[config.mk]
export PLATFORM = asap7
export DESIGN_NAME = tcpc_goodcrc_tx
export DESIGN_NICKNAME = d
export VERILOG_FILES = /design/src/rtl/tcpc_goodcrc_tx.sv
export SDC_FILE = /design/constraint.sdc
export NUM_CORES = 1
export LEC_CHECK = 0
export ABC_AREA = 0
export BUFFER_PORTS_ARGS = -buffer_cell BUFx2_ASAP7_75t_R
export CAP_MARGIN = 20
export CORE_ASPECT_RATIO = 1.75
export CORE_UTILIZATION = 55
export CORNER = BC
export CTS_BUF_LIST = BUFx8_ASAP7_75t_R
export CTS_CLUSTER_SIZE = 12
export DETAILED_ROUTE_END_ITERATION = 7
export PLACE_DENSITY = 0.9
export SETUP_SLACK_MARGIN = 2.0
export SYNTH_ARGS = -nofsm -noshare
export SYNTH_HDL_FRONTEND = slang
export SYNTH_SLANG_ARGS = --single-unit
[constraint.sdc]
# times in ps, capacitances in fF
create_clock -name clk -period 610 [get_ports clk]
set_input_delay 61 -clock clk [delete_from_list [all_inputs] [get_ports clk]]
set_output_delay 61 -clock clk [all_outputs]
set_load 1 [all_outputs]
[src/rtl/tcpc_goodcrc_tx.sv]
// GoodCRC transmit stage: builds the 2-byte GoodCRC header, streams it to the PHY and reports complete/discard to rx.
// Header latched on request; low byte first; all outputs registered.
module tcpc_goodcrc_tx #(
    parameter logic [1:0]  SPEC_REV     = 2'b10,
    parameter int unsigned IDLE_TIMEOUT = 64,
    parameter int unsigned DONE_TIMEOUT = 255
) (
    input  logic       clk,
    input  logic       reset_L,
    input  logic       Send_GoodCRC_message_to_PHY,
    input  logic [2:0] msg_id,
    input  logic       port_power_role,
    input  logic       port_data_role,
    input  logic       bus_idle,
    input  logic       message_received_from_phy,
    input  logic       phy_tx_ready,
    input  logic       phy_tx_done,
    output logic       phy_tx_valid,
    output logic [7:0] phy_tx_data,
    output logic       phy_tx_last,
    output logic       GoodCRC_Transmission_complete,
    output logic       GoodCRC_Message_discarded_bus_Idle,
    output logic       busy
);

    typedef enum logic [2:0] {
        S_IDLE,
        S_WAIT_IDLE,
        S_SEND_LO,
        S_SEND_HI,
        S_WAIT_DONE
    } state_t;

    localparam logic [7:0] IDLE_LAST = 8'(IDLE_TIMEOUT - 1);
    localparam logic [7:0] DONE_LAST = 8'(DONE_TIMEOUT - 1);

    state_t      state_q;
    logic [15:0] hdr_q;
    logic [15:0] hdr_d;
    logic [7:0]  cnt_q;
    logic        valid_q;
    logic [7:0]  data_q;
    logic        last_q;
    logic        complete_q;
    logic        discard_q;
    logic        busy_q;

    // GoodCRC control message: zero data objects, extended bit clear.
    assign hdr_d = {1'b0, 3'b000, msg_id, port_power_role, SPEC_REV, port_data_role, 5'b00001};

    always_ff @(posedge clk or negedge reset_L) begin
        if (!reset_L) begin
            state_q    <= S_IDLE;
            hdr_q      <= 16'h0000;
            cnt_q      <= 8'h00;
            valid_q    <= 1'b0;
            data_q     <= 8'h00;
            last_q     <= 1'b0;
            complete_q <= 1'b0;
            discard_q  <= 1'b0;
            busy_q     <= 1'b0;
        end else begin
            complete_q <= 1'b0;
            discard_q  <= 1'b0;
            case (state_q)
                S_IDLE: begin
                    if (Send_GoodCRC_message_to_PHY) begin
                        hdr_q   <= hdr_d;
                        cnt_q   <= 8'h00;
                        busy_q  <= 1'b1;
                        state_q <= S_WAIT_IDLE;
                    end
                end
                S_WAIT_IDLE: begin
                    // A new incoming message preempts the GoodCRC even if the bus looks idle.
                    if (message_received_from_phy) begin
                        discard_q <= 1'b1;
                        busy_q    <= 1'b0;
                        state_q   <= S_IDLE;
                    end else if (bus_idle) begin
                        valid_q <= 1'b1;
                        data_q  <= hdr_q[7:0];
                        last_q  <= 1'b0;
                        state_q <= S_SEND_LO;
                    end else if (cnt_q == IDLE_LAST) begin
                        discard_q <= 1'b1;
                        busy_q    <= 1'b0;
                        state_q   <= S_IDLE;
                    end else begin
                        cnt_q <= cnt_q + 8'd1;
                    end
                end
                S_SEND_LO: begin
                    if (phy_tx_ready) begin
                        data_q  <= hdr_q[15:8];
                        last_q  <= 1'b1;
                        state_q <= S_SEND_HI;
                    end
                end
                S_SEND_HI: begin
                    if (phy_tx_ready) begin
                        valid_q <= 1'b0;
                        data_q  <= 8'h00;
                        last_q  <= 1'b0;
                        cnt_q   <= 8'h00;
                        state_q <= S_WAIT_DONE;
                    end
                end
                S_WAIT_DONE: begin
                    if (phy_tx_done) begin
                        complete_q <= 1'b1;
                        busy_q     <= 1'b0;
                        state_q    <= S_IDLE;
                    end else if (cnt_q == DONE_LAST) begin
                        discard_q <= 1'b1;
                        busy_q    <= 1'b0;
                        state_q   <= S_IDLE;
                    end else begin
                        cnt_q <= cnt_q + 8'd1;
                    end
                end
                default: begin
                    valid_q <= 1'b0;
                    data_q  <= 8'h00;
                    last_q  <= 1'b0;
                    busy_q  <= 1'b0;
                    state_q <= S_IDLE;
                end
            endcase
        end
    end

    assign phy_tx_valid                       = valid_q;
    assign phy_tx_data                        = data_q;
    assign phy_tx_last                        = last_q;
    assign GoodCRC_Transmission_complete      = complete_q;
    assign GoodCRC_Message_discarded_bus_Idle = discard_q;
    assign busy                               = busy_q;

endmodule

Word-level counts from Yosys, hierarchy flattened
Cells that the tools add are included.
{"block": "totals", "reg_bits": 31, "input_bits": 12, "out_inout_bits": 13, "word_cells": 87}
{"block": "classes", "n_mux": 44, "n_addsub": 1, "n_eq_ne": 19, "n_bitwise": 3, "n_reduce_logical": 11}
{"operator": "2-to-1 mux 8 bit", "n": 10}
{"operator": "one-hot mux 8 bit (4 select lines)", "n": 2}
{"operator": "2-to-1 mux 3 bit", "n": 8}
{"operator": "2-to-1 mux 1 bit", "n": 19}
{"operator": "inequality test 2 bit, second input constant", "n": 9}
{"operator": "one-hot mux 3 bit (5 select lines)", "n": 1}
{"operator": "AND reduction 5 bit", "n": 3}
{"operator": "inequality test 3 bit, second input constant", "n": 3}
{"operator": "adder 8 x 1 -> 8 bit, second input constant", "n": 1}
{"operator": "equality test 8 x 6 -> 1 bit, second input constant", "n": 1}
{"operator": "equality test 8 bit, second input constant", "n": 1}
{"operator": "one-hot mux 1 bit (4 select lines)", "n": 2}
{"operator": "AND reduction 8 bit", "n": 1}
{"operator": "equality test 3 x 2 -> 1 bit, second input constant", "n": 2}
{"operator": "inequality test 4 bit, second input constant", "n": 1}
{"operator": "AND reduction 4 bit", "n": 1}
{"operator": "nonzero test 4 bit", "n": 1}
{"operator": "OR reduction 2 bit", "n": 2}
{"operator": "equality test 3 x 1 -> 1 bit, second input constant", "n": 1}
{"operator": "equality test 3 bit, second input constant", "n": 1}
{"operator": "logical NOT 3 bit", "n": 1}
{"operator": "NOT 1 bit", "n": 3}
{"operator": "one-hot mux 1 bit (3 select lines)", "n": 1}
{"operator": "OR reduction 3 bit", "n": 1}
{"operator": "other kinds (2)", "n": 2}

Logic depth before layout (Yosys ltp)
Gate-level depths: netlist of the first run.
{"block": "logic_depth", "word_depth": 5, "ltp_mapped": 7}

Worst setup path before layout of the first run
No wires, ideal clock.
{"block": "synth_path", "path_kind": "flip-flop to flip-flop", "startpoint": "register cnt_q[3]", "endpoint": "register cnt_q[6]", "arrival_time_ps": 201.5, "t_required_ps": 604.2, "period_less_slack_ps": 207.3, "setup_ps": 5.8, "setup_slack_ps": 402.7, "path_stages_with_launch": 6, "cell_sequence": "DFFASRHQNx1 > OR4x1 > OR5x1 > OAI22x1 > NOR3x2 > AO32x1"}
{"block": "synth_via", "elab_chain_cells": 5, "elab_cells_between_ends": 12, "classes_between": "1 x add/sub; 4 x eq/ne; 6 x mux; 1 x reduce/logical"}
{"item": "start: declaration", "line": "40", "source": "logic [7:0] cnt_q;"}
{"item": "start signal: assignment", "line": "90", "source": "cnt_q <= cnt_q + 8'd1;"}
{"item": "start signal: assignment", "line": "119", "source": "cnt_q <= cnt_q + 8'd1;"}
{"item": "adder 8 x 1 -> 8 bit", "line": "90, 119"}
{"item": "2-to-1 mux 8 bit", "line": "85", "source": "end else if (cnt_q == IDLE_LAST) begin"}
{"item": "2-to-1 mux 8 bit", "line": "80", "source": "end else if (bus_idle) begin"}
{"item": "2-to-1 mux 8 bit", "line": "76", "source": "if (message_received_from_phy) begin"}
{"item": "one-hot mux 8 bit (4 select lines)", "line": "65", "source": "case (state_q)"}
Parallel ways exist; a longest one is shown, timed or not. The select of a mux whose other input is x is not followed.
A chain may end at the register's enable or synchronous reset.

Final worst setup path of the first run
{"block": "layout_path", "startpoint": "register cnt_q[2]", "endpoint": "register cnt_q[6]"}
Same word-level chain as after synthesis.

==> results.toml, run 1 <==
[logic_synthesis]
synth-main-ff-cell = "DFFASRHQNx1"
avgSynthCellArea_um2 = 0.134
yosysWarnings = 1
ys_seq_elements = 28
async_flop_share = 1.00
netlist_instances = 176
syn-cell-area_um2 = 23.5
synth-seq-area-share = 0.451
synth.distinct_cells = 26

[cells_and_area]
layout_common_cells = "30 x INVx1, 28 x DFFASRHQNx1, 28 x TIEHIx1, 22 x BUFx2, 18 x NOR2x1"
antenna_cells = 0
final_util = 0.683
drive_gt1_frac = 0.217
area_delta_synth_final_pct = 19.5
regArea_um2 = 10.6
nets = 234
multiInputGateArea_um2 = 10.8
layout_commonest_cell = "INVx1"
fillers = 221

[timing]
final_max_slew_viol_count = 0
finalClockSkew_ps = 3.08
finalCritPeriodShare = 0.373
hold_violations = 0
tns_ps = 0
rsz0062_at_grt = "false"
max_freq_mhz = 4390
max_slew.worst_pin.slew_ps = 91.5
finalSetupViolations = 0
relSlewSlack = 0.714
fin_crit_ps = 228

[global_route]
grt_pass1_vias = 1647
track_usage = 0.0753
grt_max_degree = 29
grt_pass1_wl_um = 721
grt_overflow = 0

[cts]
post_cts_resized = 0
holdBufCountCts = 0
cts_root_buffer = "BUFx8"
cts_buffer_depth = 2
post-cts-setup-buffers = 0
htreeDepth = 1
clock_latency_ps = 37
cts_buffers = 3
clk_pin_slew_worst_paths_ps = 17
clock_sinks = 28
cts_tree = "done"

[critical_path]
worstPathRequired_ps = 641
crit_type = "flip-flop to flip-flop"
startpoint_type = "flip-flop"
end_kind = "flip-flop"
cp_data_arrival_time_ps = 259
critPathMaxFanout = 9

[routing]
routed_wirelength_um = 428
first_iter_violations = 62
drcViolationCount = 0
drt-pass1-iter-count = 4
viasPerCell = 5.83
vias = 1651
ant_nets = 0
wl_per_cell_um = 1.51

[status]
status = "finished, final reports clean"

[floorplanning]
core_area_um2 = 41.1
start_util = 0.572
die_area_um2 = 73.9
die_w_um = 6.94
rows = 31
die_h_um = 10.7
ios = 25

[power_and_ir_drop]
powerDensity_nw_per_um2 = 11700
vdd_ir_drop_max_mv = 4.15
p_leak_nw = 12.4

[flow_run]
cap_violations = 0

[min_path]
min_path_type = "input pin to asynchronous set/reset pin"

[placement]
dp_hpwl_um = 343
io_buffers = 22
gp_congestion = 0.538
[layout make-up]
type,count,share of cell area
clock inverters,1,0.00259
flip-flops and latches,28,0.378
clock buffers,3,0.0187
tie cells,30,0.0467
inverters,30,0.0467
multi-input cells,107,0.386
well taps,62,0.0643
repair buffers,22,0.0571
[state kept, by name (all words and copies together), names as in the netlist]
name                                flops
busy                                    1
phy_tx_valid                            1
state_q                                 3
GoodCRC_Transmission_complete           1
hdr_q                                   6
phy_tx_last                             1
phy_tx_data                             6
cnt_q                                   8
GoodCRC_Message_discarded_bus_Idle      1
[report_power, final]
| part | internal (mW) | switching (mW) |
|---|---|---|
| registers | 0.0885 | 0.0257 |
| clock network | 0.0233 | 0.0216 |
| logic | 0.0782 | 0.0914 |
[path summary, 6_finish.rpt]
| check | from | to | slack, ps | depth (start not counted) |
|---|---|---|---|---|
| min in group clk | port_power_role | hdr_q[8] | 36 | 2 |
| hold reg to reg | phy_tx_data[1] | phy_tx_data[1] | 38 | 1 |
| max in group asynchronous | reset_L | busy | 553 | 1 |
| setup reg to reg | cnt_q[2] | cnt_q[6] | 382 | 5 |
| setup / recovery | cnt_q[2] | cnt_q[6] | 382 | 5 |
| hold / removal | reset_L | GoodCRC_Message_discarded_bus_Idle | 36 | 1 |
[synth_stat cells, types with 2 or more instances]
cell | number | area [um2]
INVx1 | 30 | 1.31
DFFASRHQNx1 | 28 | 10.6
NOR2x1 | 18 | 1.57
AO21x1 | 13 | 1.14
AO32x1 | 10 | 1.17
BUFx2 | 9 | 0.656
AND2x2 | 8 | 0.700
OR4x1 | 8 | 0.816
NAND2x1 | 7 | 0.612
OAI21x1 | 6 | 0.700
OR3x1 | 6 | 0.525
AND3x1 | 5 | 0.437
AND4x1 | 4 | 0.408
AOI21x1 | 4 | 0.467
OR2x2 | 4 | 0.350
OA21x2 | 3 | 0.306
AO221x2 | 2 | 0.321
OAI22x1 | 2 | 0.292
OR5x1 | 2 | 0.233
[metal layers]
metal | vias to the layer above | track usage | wire (um)
M3 | 103 | 0.185 | 253
M6 | 0 | 0 | 0
M5 | 0 | 0.0220 | 13
M4 | 13 | 0.0221 | 35
M2 | 875 | 0.130 | 125
M1 | 660 | - | -
M7 | - | 0 | 0
[critical path: stages, from the launching register on]
cell and delay [ps]:
DFFASRHQNx1 50, OR4x1 36, OR5x1 46, OAI22x1 35, NOR3x2 27, AO32x1 28
[cells by family (layout without fill, tap and decap cells)]
kind of cell    Yosys count  count (layout)  share of synthesized area
compound gates           41              41                      0.193
flops                    28              28                      0.451
buf+inv                  39              56                     0.0837
other cells               2              30                    0.00372
simple gates             66              66                      0.268
[metrics by stage]
step / power (mW) / worst slack, ps / hold WS (ps) / cells / cell area (um2)
3_3_place_gp: 0.281 / 393 / 37.9 / 279 / 27.5
5_1_grt: 0.340 / 377 / 35.3 / 283 / 28.1
4_1_cts: 0.329 / 387 / 36.8 / 283 / 28.1
3_5_place_dp: 0.284 / 390 / 38.1 / 279 / 27.5
2_1_floorplan: 0.259 / 403 / 36.9 / 204 / 24.7
6_report: 0.329 / 382 / 35.7 / 283 / 28.1
(Power assumes the default switching activity.)
==> run 2: changes to the inputs <==
--- a/config.mk
+++ b/config.mk
@@ -5,7 +5,7 @@
 export SDC_FILE = /design/constraint.sdc
 export NUM_CORES = 1
 export LEC_CHECK = 0
-export ABC_AREA = 0
+export ABC_AREA = 1
 export BUFFER_PORTS_ARGS = -buffer_cell BUFx2_ASAP7_75t_R
 export CAP_MARGIN = 20
 export CORE_ASPECT_RATIO = 1.75
@@ -14,7 +14,7 @@
 export CTS_BUF_LIST = BUFx8_ASAP7_75t_R
 export CTS_CLUSTER_SIZE = 12
 export DETAILED_ROUTE_END_ITERATION = 7
-export PLACE_DENSITY = 0.9
+export PLACE_DENSITY = 0.92
 export SETUP_SLACK_MARGIN = 2.0
 export SYNTH_ARGS = -nofsm -noshare
 export SYNTH_HDL_FRONTEND = slang
==> constraint.sdc (replaced) <==
# times in ps, capacitances in fF
create_clock -name clk -period 190 [get_ports clk]
set_input_delay 19 -clock clk [delete_from_list [all_inputs] [get_ports clk]]
set_output_delay 19 -clock clk [all_outputs]
set_load 1 [all_outputs]
==> results.toml, run 2 <==
[cells_and_area]
antenna_cells = 0
drive_gt1_frac = 0.361
nets = 334
layout_commonest_cell = "NAND2x1"
final_cells = 391
fillers = 227
final_util = 0.769
regMostFlops = "cnt_q"
area_delta_synth_final_pct = 34.1
largest_register_ffs = 8
layout_common_cells = "33 x NAND2x1, 32 x INVx1, 32 x BUFx3"

[timing]
finalClockSkew_ps = 2.22
setup_slack_ps = -1.10
rsz0062_at_grt = "true"
relSlewSlack = 0.690
max_slew.worst_pin.slew_ps = 99.1
fin_crit_ps = 191
hold_violations = 0
tns_ps = -4.11
finalSetupViolations = 6
finalCritPeriodShare = 1.01
final_max_slew_viol_count = 0
max_freq_mhz = 5230

[cts]
cts_buffer_depth = 2
cts_root_buffer = "BUFx8"
cts_tree = "done"
htreeDepth = 1
clk_pin_slew_worst_paths_ps = 15
clock_sinks = 28
clock_latency_ps = 36
cts_buffers = 3

[critical_path]
worstPathRequired_ps = 214
end_kind = "flip-flop"
critPathMaxFanout = 8
crit_type = "flip-flop to flip-flop"
startpoint_type = "flip-flop"
cp_data_arrival_time_ps = 215

[logic_synthesis]
netlist_instances = 225
synth-seq-area-share = 0.356
avgSynthCellArea_um2 = 0.133
async_flop_share = 1.00
yosysWarnings = 1
synth.most_common_cell = "NAND2x1"
yosysTopAreaCellShare = 0.356
synth_top_area_cell = "DFFASRHQNx1"
synthTopCellsByCount = "37 x NAND2x1, 33 x INVx1, 31 x NOR2x1"
ys_seq_elements = 28
synthTopCellsByArea = "DFFASRHQNx1 36%, NAND2x1 11%, NOR2x1 9.1%, OAI21x1 7.8%, NOR3x1 5.4%"
synth-main-ff-cell = "DFFASRHQNx1"
synth.distinct_cells = 32
syn-cell-area_um2 = 29.8

[global_route]
track_usage = 0.0841
grt_overflow = 0
grt_pass1_wl_um = 967
grt_max_degree = 29
grt_pass1_vias = 2161

[floorplanning]
die_area_um2 = 88.9
ios = 25
rows = 35
die_w_um = 7.57
core_area_um2 = 52.1
die_h_um = 11.7
start_util = 0.573

[power_and_ir_drop]
p_leak_nw = 21.7
vdd_ir_drop_max_mv = 22.6
powerDensity_nw_per_um2 = 49300

[min_path]
min_path_type = "input pin to flip-flop"

[placement]
io_buffers = 22
gp_congestion = 0.567
dp_cells = 362
dpl_worst_slack_ps = 0.0776
dp_hpwl_um = 453

[routing]
vias = 2306
routed_wirelength_um = 654
m2Wirelength_um = 189
m3WireLength_um = 397
ant_nets = 0
first_iter_violations = 36
wl_per_cell_um = 1.67
drcViolationCount = 0
wl_m4_um = 44
drt-pass1-iter-count = 2
viasPerCell = 5.90

[status]
status = "finished, violations left"
violations = "negative setup slack"

[flow_run]
cap_violations = 0
## run 2: cell type report
type / instances / area (um2) / area share
clock inverter: 1 / 0.0729 / 0.00182
clock buffer: 3 / 0.525 / 0.0131
inverter: 38 / 1.94 / 0.0485
tap: 70 / 2.04 / 0.0510
timing repair buffer: 71 / 6.42 / 0.160
multi-input combinational: 150 / 17.1 / 0.427
tie: 30 / 1.31 / 0.0328
sequential: 28 / 10.6 / 0.265
## run 2: repair_timing
action                     CTS  global route
cloned                       1             0
setup endpoints to repair   13            18
setup buffers                9             9
hold buffers                 6             0
pin swaps                   12            13
hold endpoints to repair    14             0
gates resized for setup      9            10
## run 2: per-stage QoR
stage          hold slack [ps]  area, um2  total power, mW
2_1_floorplan             2.10       31.1             1.38
5_1_grt                   4.58       40.0             2.02
6_report                  3.88       40.0             1.97
3_5_place_dp              35.7       36.2             1.62
3_3_place_gp              35.4       36.2             1.61
4_1_cts                   3.48       38.7             1.86
## run 2: kinds of logic after synthesis
family                 Yosys count  share of synthesized area
AND/OR/NAND/NOR                108                      0.383
AO/OA/AOI/OAI                   41                      0.159
flip-flops                      28                      0.356
other                            2                    0.00293
buffers and inverters           46                     0.0997
## run 2: power by group
group,leakage [nW],total (mW),switching (mW),internal [mW]
Clock,0.506,0.149,0.0740,0.0749
Sequential,3.16,0.411,0.0634,0.347
Combinational,18.1,1.41,0.795,0.617
## run 2: critical path, stage by stage (launching register included)
cell and delay, ps:
DFFASRHQNx1 48, INVx1 14, NOR2x1 12, NAND2x1 16, NOR2x1 19, AND2x2 23, NOR2x2 20, AOI21x1 14
NOR2x1 9
## run 2: path summary, 6_finish.rpt
kind                               from                            end  slack [ps]  depth (start not counted)
max                            cnt_q[0]                       cnt_q[0]          -1                          8
min                         phy_tx_done  GoodCRC_Transmission_complete           4                          3
max reg2reg                    cnt_q[0]                       cnt_q[0]          -1                          8
min reg2reg                phy_tx_valid                   phy_tx_valid          39                          1
max in group asynchronous       reset_L                       cnt_q[7]         161                          2
min in group asynchronous       reset_L                       cnt_q[2]           6                          2
## run 2: routing by layer
| layer | GRT usage | up-vias | share of wire |
|---|---|---|---|
| M2 | 0.147 | 1294 | 0.29 |
| M7 | 0 | - | 0 |
| M3 | 0.211 | 121 | 0.61 |
| M6 | 0 | 0 | 0 |
| M1 | - | 869 | - |
| M5 | 0.0290 | 0 | 0.035 |
| M4 | 0.0133 | 22 | 0.067 |
==> run 3: changes to the inputs <==
==> constraint.sdc (replaced) <==
# times in ps, capacitances in fF
create_clock -name clk -period 190 [get_ports clk]
set_input_delay 19 -clock clk [delete_from_list [all_inputs] [get_ports clk]]
set_output_delay 19 -clock clk [all_outputs]
set_load 10 [all_outputs]
==> results.toml, run 3 (same netlist as run 2, synthesis figures left out) <==
[status]
status = "finished, final reports clean"

[cells_and_area]
antenna_cells = 0
layout_commonest_cell = "NAND2x1"
layout_common_cells = "37 x NAND2x1, 32 x INVx1, 29 x BUFx3"
final_util = 0.749
final_cells = 385
fillers = 231
regMostFlops = "cnt_q"
drive_gt1_frac = 0.330
largest_register_ffs = 8
nets = 328
area_delta_synth_final_pct = 30.6

[floorplanning]
ios = 25
die_area_um2 = 88.9
start_util = 0.573
die_h_um = 11.7
core_area_um2 = 52.1
die_w_um = 7.57
rows = 35

[routing]
viasPerCell = 5.68
m3WireLength_um = 368
wl_m4_um = 46
ant_nets = 0
drcViolationCount = 0
vias = 2185
m2Wirelength_um = 172
wl_per_cell_um = 1.57
drt-pass1-iter-count = 4
first_iter_violations = 19
routed_wirelength_um = 606

[critical_path]
timing.rr.start = "state_q[0]"
cp_slowest_cell = "DFFASRHQNx1"
path_cells = "BUFx6f, NAND2x2, NOR2x1, BUFx3, NAND2x1, OA21x2"
cp_num_buf_inv = 2
startpoint_type = "flip-flop"
reg2regPathDepth = 6
rr_endpoint = "hdr_q[8]"
crit_type = "flip-flop to flip-flop"
critPathTopFamily = "simple AND/OR/NAND/NOR gates"
end_kind = "flip-flop"
cp_data_arrival_time_ps = 212
worstPathRequired_ps = 213
slowest_delay_ps = 43
critPathMaxFanout = 11
ff2ff_setup_slack_ps = 0.9

[global_route]
globalRoutem4Util = 0.0129
use_m2 = 0.156
grt-busiest-layer = "M3"
grt_overflow = 0
grt_pass1_vias = 2165
grt_pass1_wl_um = 1000
grt_util_m3 = 0.223
track_usage = 0.0873
grt_max_degree = 29

[placement]
dp_hpwl_um = 447
gp_congestion = 0.543
dp_cells = 360
dpl_worst_slack_ps = -3.42
io_buffers = 22

[timing]
tns_ps = 0
setup_slack_ps = 0.855
finalCritPeriodShare = 0.995
relSlewSlack = 0.712
hold_violations = 0
finalSetupViolations = 0
final_max_slew_viol_count = 0
max_freq_mhz = 5290
fin_crit_ps = 189
rsz0062_at_grt = "true"
max_slew.worst_pin.slew_ps = 92.1
finalClockSkew_ps = 2.02

[power_and_ir_drop]
pwr-share-clk = 0.073
p_int_mw = 1.00
p_sw_frac = 0.504
powerDensity_nw_per_um2 = 51800
seqPwrFrac = 0.203
p_sw_mw = 1.02
finalPower_mw = 2.02
vdd_ir_drop_max_mv = 27.3
p_leak_nw = 20.7
pwr-share-comb = 0.724

[cts]
cts_tree = "done"
cts_buffers = 3
clk_pin_slew_worst_paths_ps = 16
cts_root_buffer = "BUFx8"
clock_latency_ps = 36
htreeDepth = 1
cts_buffer_depth = 2
clock_sinks = 28

[min_path]
hold_depth = 3
min_from = "phy_tx_done"
min_path_type = "input pin to flip-flop"
hold_path_end = "GoodCRC_Transmission_complete"

[flow_run]
cap_violations = 0
==> run 3: cell types whose count changed in the layout (fill, tap and decap cells not counted) <==
cell / before / now
BUFx3: 32 / 29
BUFx4f: 1 / 0
BUFx6f: 10 / 8
NAND2x1: 33 / 37
NAND2x2: 8 / 4
NOR2x1: 25 / 27
NOR2x2: 7 / 5
==> run 3: tightest hold or removal path, cell delays in order <==
cell    delay (ps)
BUFx2           13
INVx1           10
NOR2x1          11
==> run 3: how the worst max path moves through the flow <==
stage | start | endpoint | cells after the start
finish | state_q[0] | hdr_q[8] | 6
global route | state_q[0] | cnt_q[0] | 8
global placement | state_q[0] | phy_tx_data[2] | 9
detailed placement | state_q[0] | phy_tx_data[2] | 9
floorplan | state_q[0] | phy_tx_data[0] | 10
CTS | state_q[2] | cnt_q[7] | 8
==> run 3: layer usage <==
metal | vias to the layer above | share of wire
M1 | 855 | -
M4 | 25 | 0.076
M7 | - | 0
M5 | 0 | 0.031
M2 | 1169 | 0.28
M3 | 136 | 0.61
M6 | 0 | 0
==> run 3: power by group through the flow <==
stage	combinational, mW	clock (mW)	sequential, mW
floorplan	1.07	0	0.417
global placement	1.30	0	0.415
detailed placement	1.31	0	0.417
CTS	1.42	0.148	0.412
global route	1.51	0.153	0.416
finish	1.46	0.147	0.409
==> run 3: area by class of cell <==
class | instances | area, um2 | share of cell area
Clock buffer | 3 | 0.525 | 0.0135
Clock inverter | 1 | 0.0729 | 0.00187
Inverter | 38 | 1.94 | 0.0497
Multi-Input combinational cell | 150 | 16.7 | 0.429
Sequential cell | 28 | 10.6 | 0.272
Tap cell | 70 | 2.04 | 0.0524
Tie cell | 30 | 1.31 | 0.0337
Timing Repair Buffer | 65 | 5.74 | 0.147
==> run 3: what timing repair did <==
item                                    in CTS  in global routing
hold buffers                                 6                  0
endpoints found under the hold margin       33                  0
gates resized for setup                      5                  5
gates cloned                                 1                  0
pin swaps                                   15                  6
endpoints found under the setup margin      18                 25
setup buffers                               11                  3
==> run 3: stage by stage <==
step	hold WS [ps]	area, um2
after floorplan	2.10	31.0
after detailed placement	35.5	36.0
after CTS	5.71	38.4
after global placement	35.4	36.0
after global routing	7.95	39.0
final	5.65	39.0
